**src/rtl/mem_port_arbiter_if.sv**
```systemverilog
// +----------------------------------------------------------------------------+
// | mem_port_arbiter_if : requester, memory and status bundle of the arbiter    |
// | Rev 1.0                                                                      |
// +----------------------------------------------------------------------------+
`default_nettype none
`timescale 1ns/1ps

interface mem_port_arbiter_if #(
  parameter int ADDR_W = 32,
  parameter int DATA_W = 32
);
  logic              if_req;
  logic [ADDR_W-1:0] if_addr;
  logic              if_ready;
  logic [DATA_W-1:0] if_rdata;
  logic              d_req;
  logic              d_we;
  logic              d_byte;
  logic [ADDR_W-1:0] d_addr;
  logic [DATA_W-1:0] d_wdata;
  logic              d_ready;
  logic [DATA_W-1:0] d_rdata;
  logic              mem_req;
  logic              mem_we;
  logic              mem_byte;
  logic [ADDR_W-1:0] mem_addr;
  logic [DATA_W-1:0] mem_wdata;
  logic [DATA_W-1:0] mem_rdata;
  logic              busy;

  // master: the arbiter itself; slave: requesters plus the memory
  modport master (
    input  if_req, if_addr, d_req, d_we, d_byte, d_addr, d_wdata, mem_rdata,
    output if_ready, if_rdata, d_ready, d_rdata,
    output mem_req, mem_we, mem_byte, mem_addr, mem_wdata, busy
  );

  modport slave (
    output if_req, if_addr, d_req, d_we, d_byte, d_addr, d_wdata, mem_rdata,
    input  if_ready, if_rdata, d_ready, d_rdata,
    input  mem_req, mem_we, mem_byte, mem_addr, mem_wdata, busy
  );
endinterface

`default_nettype wire

```
**src/rtl/mem_port_arbiter.sv**
```systemverilog
// +----------------------------------------------------------------------------+
// | mem_port_arbiter : shares one fixed-latency memory port between fetch and   |
// | data requesters with alternating priority.                  Rev 1.0         |
// +----------------------------------------------------------------------------+
`default_nettype none
`timescale 1ns/1ps

module mem_port_arbiter #(
  parameter int MEM_LATENCY = 3,
  parameter int ADDR_W      = 32,
  parameter int DATA_W      = 32
) (
  input  logic               clk,
  input  logic               reset,
  mem_port_arbiter_if.master bus
);

  localparam int              CNT_W    = (MEM_LATENCY > 1) ? $clog2(MEM_LATENCY) : 1;
  localparam logic [CNT_W-1:0] CNT_LOAD = CNT_W'(MEM_LATENCY - 1);

  typedef enum logic [2:0] {
    IDLE   = 3'd0,
    BUSY_I = 3'd1,
    BUSY_D = 3'd2,
    RESP_I = 3'd3,
    RESP_D = 3'd4
  } state_t;

  state_t            r_state;
  state_t            w_state_nxt;
  logic              w_grant_i;
  logic              w_grant_d;
  logic [CNT_W-1:0]  r_cnt;
  logic              r_last_d;
  logic              r_mem_we;
  logic              r_mem_byte;
  logic [ADDR_W-1:0] r_mem_addr;
  logic [DATA_W-1:0] r_mem_wdata;
  logic [DATA_W-1:0] r_if_rdata;
  logic [DATA_W-1:0] r_d_rdata;

  always_ff @(posedge clk or posedge reset) begin
    if (reset) begin
      r_state <= IDLE;
    end else begin
      r_state <= w_state_nxt;
    end
  end

  always_comb begin
    w_state_nxt = r_state;
    w_grant_i   = 1'b0;
    w_grant_d   = 1'b0;
    case (r_state)
      IDLE: begin
        // on contention the side not served last wins
        if (bus.d_req && (!bus.if_req || !r_last_d)) begin
          w_grant_d   = 1'b1;
          w_state_nxt = BUSY_D;
        end else if (bus.if_req) begin
          w_grant_i   = 1'b1;
          w_state_nxt = BUSY_I;
        end
      end
      BUSY_I:  if (r_cnt == '0) w_state_nxt = RESP_I;
      BUSY_D:  if (r_cnt == '0) w_state_nxt = RESP_D;
      RESP_I:  w_state_nxt = IDLE;
      RESP_D:  w_state_nxt = IDLE;
      default: w_state_nxt = IDLE;
    endcase
  end

  always_ff @(posedge clk or posedge reset) begin
    if (reset) begin
      r_cnt       <= '0;
      r_last_d    <= 1'b0;
      r_mem_we    <= 1'b0;
      r_mem_byte  <= 1'b0;
      r_mem_addr  <= '0;
      r_mem_wdata <= '0;
      r_if_rdata  <= '0;
      r_d_rdata   <= '0;
    end else if (w_grant_d) begin
      r_mem_addr  <= bus.d_addr;
      r_mem_we    <= bus.d_we;
      r_mem_byte  <= bus.d_byte;
      r_mem_wdata <= bus.d_wdata;
      r_cnt       <= CNT_LOAD;
      r_last_d    <= 1'b1;
    end else if (w_grant_i) begin
      r_mem_addr  <= bus.if_addr;
      r_mem_we    <= 1'b0;
      r_mem_byte  <= 1'b0;
      r_mem_wdata <= '0;
      r_cnt       <= CNT_LOAD;
      r_last_d    <= 1'b0;
    end else if (r_state == BUSY_I || r_state == BUSY_D) begin
      if (r_cnt != '0) begin
        r_cnt <= r_cnt - 1'b1;
      end else if (r_state == BUSY_I) begin
        r_if_rdata <= bus.mem_rdata;
      end else if (r_mem_we) begin
        r_d_rdata <= '0;
      end else if (r_mem_byte) begin
        r_d_rdata <= {{(DATA_W-8){bus.mem_rdata[7]}}, bus.mem_rdata[7:0]};
      end else begin
        r_d_rdata <= bus.mem_rdata;
      end
    end
  end

  assign bus.mem_req   = (r_state == BUSY_I) || (r_state == BUSY_D);
  assign bus.if_ready  = (r_state == RESP_I);
  assign bus.d_ready   = (r_state == RESP_D);
  assign bus.busy      = (r_state != IDLE);
  assign bus.mem_we    = r_mem_we;
  assign bus.mem_byte  = r_mem_byte;
  assign bus.mem_addr  = r_mem_addr;
  assign bus.mem_wdata = r_mem_wdata;
  assign bus.if_rdata  = r_if_rdata;
  assign bus.d_rdata   = r_d_rdata;

endmodule

`default_nettype wire

```
**src/flat_wrapper.sv**
```systemverilog
// flat-port wrapper written by rule: the top's interface ports become plain ports
module mem_port_arbiter_flat 
#(
  parameter int MEM_LATENCY = 3,
  parameter int ADDR_W      = 32,
  parameter int DATA_W      = 32
)
  (clk, reset, bus_if_req, bus_if_addr, bus_d_req, bus_d_we, bus_d_byte, bus_d_addr, bus_d_wdata, bus_mem_rdata, bus_if_ready, bus_if_rdata, bus_d_ready, bus_d_rdata, bus_mem_req, bus_mem_we, bus_mem_byte, bus_mem_addr, bus_mem_wdata, bus_busy);
  mem_port_arbiter_if #(.ADDR_W(ADDR_W), .DATA_W(DATA_W)) bus_i ();
  input  logic clk;
  input  logic reset;
  input wire logic [$bits(bus_i.if_req)-1:0] bus_if_req;
  input wire logic [$bits(bus_i.if_addr)-1:0] bus_if_addr;
  input wire logic [$bits(bus_i.d_req)-1:0] bus_d_req;
  input wire logic [$bits(bus_i.d_we)-1:0] bus_d_we;
  input wire logic [$bits(bus_i.d_byte)-1:0] bus_d_byte;
  input wire logic [$bits(bus_i.d_addr)-1:0] bus_d_addr;
  input wire logic [$bits(bus_i.d_wdata)-1:0] bus_d_wdata;
  input wire logic [$bits(bus_i.mem_rdata)-1:0] bus_mem_rdata;
  output wire logic [$bits(bus_i.if_ready)-1:0] bus_if_ready;
  output wire logic [$bits(bus_i.if_rdata)-1:0] bus_if_rdata;
  output wire logic [$bits(bus_i.d_ready)-1:0] bus_d_ready;
  output wire logic [$bits(bus_i.d_rdata)-1:0] bus_d_rdata;
  output wire logic [$bits(bus_i.mem_req)-1:0] bus_mem_req;
  output wire logic [$bits(bus_i.mem_we)-1:0] bus_mem_we;
  output wire logic [$bits(bus_i.mem_byte)-1:0] bus_mem_byte;
  output wire logic [$bits(bus_i.mem_addr)-1:0] bus_mem_addr;
  output wire logic [$bits(bus_i.mem_wdata)-1:0] bus_mem_wdata;
  output wire logic [$bits(bus_i.busy)-1:0] bus_busy;
  assign bus_i.if_req = bus_if_req;
  assign bus_i.if_addr = bus_if_addr;
  assign bus_i.d_req = bus_d_req;
  assign bus_i.d_we = bus_d_we;
  assign bus_i.d_byte = bus_d_byte;
  assign bus_i.d_addr = bus_d_addr;
  assign bus_i.d_wdata = bus_d_wdata;
  assign bus_i.mem_rdata = bus_mem_rdata;
  assign bus_if_ready = bus_i.if_ready;
  assign bus_if_rdata = bus_i.if_rdata;
  assign bus_d_ready = bus_i.d_ready;
  assign bus_d_rdata = bus_i.d_rdata;
  assign bus_mem_req = bus_i.mem_req;
  assign bus_mem_we = bus_i.mem_we;
  assign bus_mem_byte = bus_i.mem_byte;
  assign bus_mem_addr = bus_i.mem_addr;
  assign bus_mem_wdata = bus_i.mem_wdata;
  assign bus_busy = bus_i.busy;
  mem_port_arbiter #(.MEM_LATENCY(MEM_LATENCY), .ADDR_W(ADDR_W), .DATA_W(DATA_W)) u_core (.clk(clk), .reset(reset), .bus(bus_i));
endmodule
```
**config.mk**
```make
export PLATFORM = ihp-sg13g2
export DESIGN_NAME = mem_port_arbiter_flat
export DESIGN_NICKNAME = d
export VERILOG_FILES = /design/src/rtl/mem_port_arbiter_if.sv /design/src/rtl/mem_port_arbiter.sv /design/src/flat_wrapper.sv
export SDC_FILE = /design/constraint.sdc
export NUM_CORES = 1
export LEC_CHECK = 0
export BUFFER_PORTS_ARGS = -buffer_cell sg13g2_buf_2
export CAP_MARGIN = 20
export CELL_PAD_IN_SITES_DETAIL_PLACEMENT = 2
export CELL_PAD_IN_SITES_GLOBAL_PLACEMENT = 2
export CORE_MARGIN = 17
export CORE_UTILIZATION = 32
export DETAILED_ROUTE_END_ITERATION = 12
export PLACE_DENSITY = 0.89
export RECOVER_POWER = 25
export SYNTH_ARGS = -nofsm -noshare
export SYNTH_HDL_FRONTEND = slang
export SYNTH_SLANG_ARGS = --single-unit
```
**constraint.sdc**
```tcl
create_clock -name clk -period 4 [get_ports clk]
set_input_delay 0.8 -clock clk [delete_from_list [all_inputs] [get_ports clk]]
set_output_delay 0.8 -clock clk [all_outputs]
set_load 0.005 [all_outputs]
```
==> results.txt <==
----------------------------------------------------
[Run status]
  Result of the run ... finished with violations
  Violated checks ... max-fanout violations

[Clocking]
  Number of instances resized during post-cts repair ... 0
  CTS root buffer ... sg13g2_buf_8
  Clock tree buffer depth ... 3
  Clock network latency to the later pin of the worst-skew pair ... 0.37 ns
  CTS tree ... done
  Number of levels in the clock H-tree ... 5
  Post-CTS setup buffer count ... 0
  Hold_buf cts ... 0
  Number of CTS-inserted buffers ... just under 50
  Number of sinks handled by clock tree synthesis ... about 140
  CTS clk-pin slew, worst paths ... 0.03 ns

[Yosys]
  Number of register bits inferred by synthesis ... roughly 140
  Fraction of synthesized cell area taken by the top area cell type ... 59.7%
  Mean post-synth cell area ... a little under 20 um2
  Number of nets produced by synthesis ... 706
  Cells taking the most area after synthesis ... sg13g2_dfrbpq_1 (60%), sg13g2_mux2_1 (9.3%), sg13g2_o21ai_1 (8.8%)
  Number of cells produced by synthesis ... 572
  Cell variety after synth ... 21
  Yosys warns ... 1
  Share of the yosys chip area belonging to registers ... around 60%
  Post-synth top area cell ... sg13g2_dfrbpq_1
  Netlist area before placement ... 11200 um2

[Critical path]
  Arrival time worst endpoint ... approximately 1.1 ns
  Category of the worst setup path launch point ... register
  Maximum fanout encountered on the critical timing path ... 8
  First element of the critical path ... u_core.r_state[0]
  Start of the worst register-to-register path ... u_core.r_state[0]
  Category of the critical setup timing path ... reg -> out
  Crit path required time ... 3.20 ns
  Crit end category ... output pin

[Floorplan]
  Horizontal die dimension ... 221 um
  Starting utilization of the core area ... 33.0%
  Core Region ... 33800 um2
  Number of rows in the core area ... 48
  I/O pin total ... 268
  Die extent in y ... roughly 220 um
  Die footprint ... 48700 um2
  Tapcell count ... 0

[GRT]
  Antenna violations before repair ... 0
  Vias in the first global route ... approximately 6.0k
  GR Util Metal2 ... between 10% and 20%
  First-pass GRT wire length ... 46400 um
  Maximum number of pins on one net before global-route repair ... 17
  Most utilized layer in the global route result ... Metal2
  Metal3 global-route usage ... 15.1%
  GR Metal4 Demand/Resource ... 0%
  Total track usage ... 8.49%
  Remaining global-route overflow ... 0

[Final layout]
  Synthesis-to-layout area growth ... 33.9%
  Share of post-route cells with drive strength above 1 ... 34.2%
  Total Nets Final ... 1048
  Cell Count, Final, Fillers Out ... around 900
  Number of antenna diodes ... 0
  Final Cell Area ... 14900 um2

[Placed design]
  I/O Buffers ... 267
  Placed insts ... 863
  GP Congestion ... 0.614
  Placed wire-length estimate ... about 25000 um
  Post-DP Area ... 13400 um2

[Power and ir drop]
  Total Power Consumption ... 6.44 mW
  Switching power share of the total ... 25.0%
  Power spent charging and discharging nets ... 1.61 mW
  Power share of the clock group ... around a quarter
  Part of the power in combinational logic ... 26.9%
  Worst IR Drop VDD ... around 3300 uV
  Leakage component of the power ... between 1000 and 1500 nW
  Cell Pwr Density ... roughly 430 nW/um2
  Part of the power in registers ... 47.0%
  Cell internal pwr ... approximately 4.8 mW

[Routing]
  Post-detailed-route count of antenna-violating nets ... 0
  Average wire per cell in the routed design ... 34.3 um
  Wirelength, routed ... 31500 um
  First-pass DRT Iterations ... 4
  1st-iter DRT viols ... 178
  Ratio of routed vias to standard cells ... ~5.7
  DRC errors left ... 0
  Via total after detailed routing ... 5204

[Hold path]
  Hold crit path type ... reg -> reg
  Hold path startpoint ... u_core.bus.d_rdata[2]

[STA]
  Unrepaired setup endpoints after global routing ... no
  Clock skew after layout ... between 0.005 and 0.006 ns
  # setup viols final ... 0
  Max transition margin ... 83.0%
  Pins over their fanout limit ... 1
  Fmax ... 0.525 GHz
  Setup TNS after final layout ... 0 ns
  Worst-margin pin slew ... between 0.4 and 0.5 ns
  Slew Viols, Final ... 0
  Final worst path period share ... between 40% and 50%
  WHS ... 0.281 ns
  Tmin final ... 1.90 ns
  Endpoints failing hold ... 0

[Job]
  Max_cap viols ... 0

----------------------------------------------------
## registers in the layout, indices dropped and copies added (netlist names)
name                  flops
u_core.bus.mem_we         1
u_core.bus.mem_wdata     32
u_core.r_state            3
u_core.bus.if_rdata      32
u_core.bus.mem_addr      32
u_core.r_cnt              2
u_core.r_last_d           1
u_core.bus.mem_byte       1
u_core.bus.d_rdata       32
## worst paths after layout
| check | to | slack [ns] | cells past startpoint |
|---|---|---|---|
| setup / recovery | bus_busy | 2.10 | 3 |
| hold / removal | u_core.bus.d_rdata[2] | 0.28 | 2 |
| hold reg to reg | u_core.bus.d_rdata[2] | 0.28 | 2 |
| min in group asynchronous | u_core.bus.d_rdata[31] | 0.76 | 2 |
| setup reg to reg | u_core.bus.mem_addr[17] | 2.22 | 7 |
| max in group asynchronous | u_core.bus.mem_addr[13] | 2.16 | 6 |
## cells in the mapped netlist
| master | n |
|---|---|
| sg13g2_dfrbpq_1 | 136 |
| sg13g2_o21ai_1 | 108 |
| sg13g2_nand2_1 | 79 |
| sg13g2_mux2_1 | 57 |
| sg13g2_inv_1 | 38 |
| sg13g2_nand2b_1 | 34 |
| sg13g2_nor2b_1 | 34 |
| sg13g2_a21oi_1 | 25 |
| sg13g2_buf_8 | 15 |
| sg13g2_buf_4 | 13 |
| sg13g2_buf_2 | 10 |
| sg13g2_buf_1 | 6 |
| sg13g2_nor2_1 | 5 |
| sg13g2_and2_1 | 3 |
| sg13g2_nand3b_1 | 2 |
| sg13g2_nor3_1 | 2 |
| sg13g2_a21o_1 | 1 |
| sg13g2_a221oi_1 | 1 |
| sg13g2_nand3_1 | 1 |
| sg13g2_nor3_2 | 1 |
| sg13g2_xnor2_1 | 1 |
## final cells by class
class | instances | area (um2)
clock buffers | 49 | 1500
clock inverters | 8 | 43.5
fillers | 2180 | 18900
inverters | 38 | 207
multi-input cells | 354 | 3600
flip-flops and latches | 136 | 6660
repair buffers | 335 | 2910
## per-layer routing
| layer | part of all wire, % | wire (um) |
|---|---|---|
| Metal5 | 0.019 | 6 |
| Metal4 | 0.46 | 146 |
| Metal3 | 50 | 15800 |
| Metal2 | 49 | 15500 |
## cell families (layout without fill, tap and decap cells)
kind of cell,count (synthesis),after routing,synth area share (%)
XOR/XNOR,1,1,0.130
AO/OA/AOI/OAI,135,135,11.1
flip-flops,136,136,59.7
multiplexers,57,57,9.27
buffers and inverters,82,430,7.92
AND/OR/NAND/NOR,161,161,11.9
## through the flow
| step | util [%] | worst slack, ns |
|---|---|---|
| after floorplan | - | 0.670 |
| after global placement | 39.6 | 1.96 |
| after detailed placement | 39.6 | 1.87 |
| after CTS | 44.2 | 2.15 |
| after global routing | 44.2 | 1.97 |
| final | 44.2 | 2.10 |
## worst max-delay path, stage by stage, from the launching register on
cell             delay, ns
sg13g2_dfrbpq_1       0.25
sg13g2_nor3_1         0.31
sg13g2_inv_1          0.08
sg13g2_buf_2          0.09
## layout by cell type, fill, tap and decap left out
| master | instances |
|---|---|
| sg13g2_nor2b_1 | 34 |
| sg13g2_a21o_1 | 1 |
| sg13g2_buf_8 | 33 |
| sg13g2_nand2b_1 | 34 |
| sg13g2_nand3_1 | 1 |
| sg13g2_a21oi_1 | 25 |
| sg13g2_inv_1 | 46 |
| sg13g2_dfrbpq_1 | 136 |
| sg13g2_xnor2_1 | 1 |
| sg13g2_buf_16 | 16 |
| sg13g2_nor3_1 | 3 |
| sg13g2_nand3b_1 | 2 |
| sg13g2_and2_1 | 3 |
| sg13g2_buf_1 | 69 |
| sg13g2_nand2_1 | 79 |
| sg13g2_o21ai_1 | 108 |
| sg13g2_nor2_1 | 5 |
| sg13g2_buf_2 | 266 |
| sg13g2_a221oi_1 | 1 |
| sg13g2_mux2_1 | 57 |
## power groups by stage
stage,Clock (mW),Sequential (mW),Combinational [mW]
final,1.68,3.03,1.73
after global routing,1.77,3.09,1.92
after CTS,1.70,3.04,1.76
after detailed placement,0,3.04,1.75
after global placement,0,3.03,1.69
after floorplan,0,2.99,1.02
No activity file was read; power rests on OpenSTA's default activity.
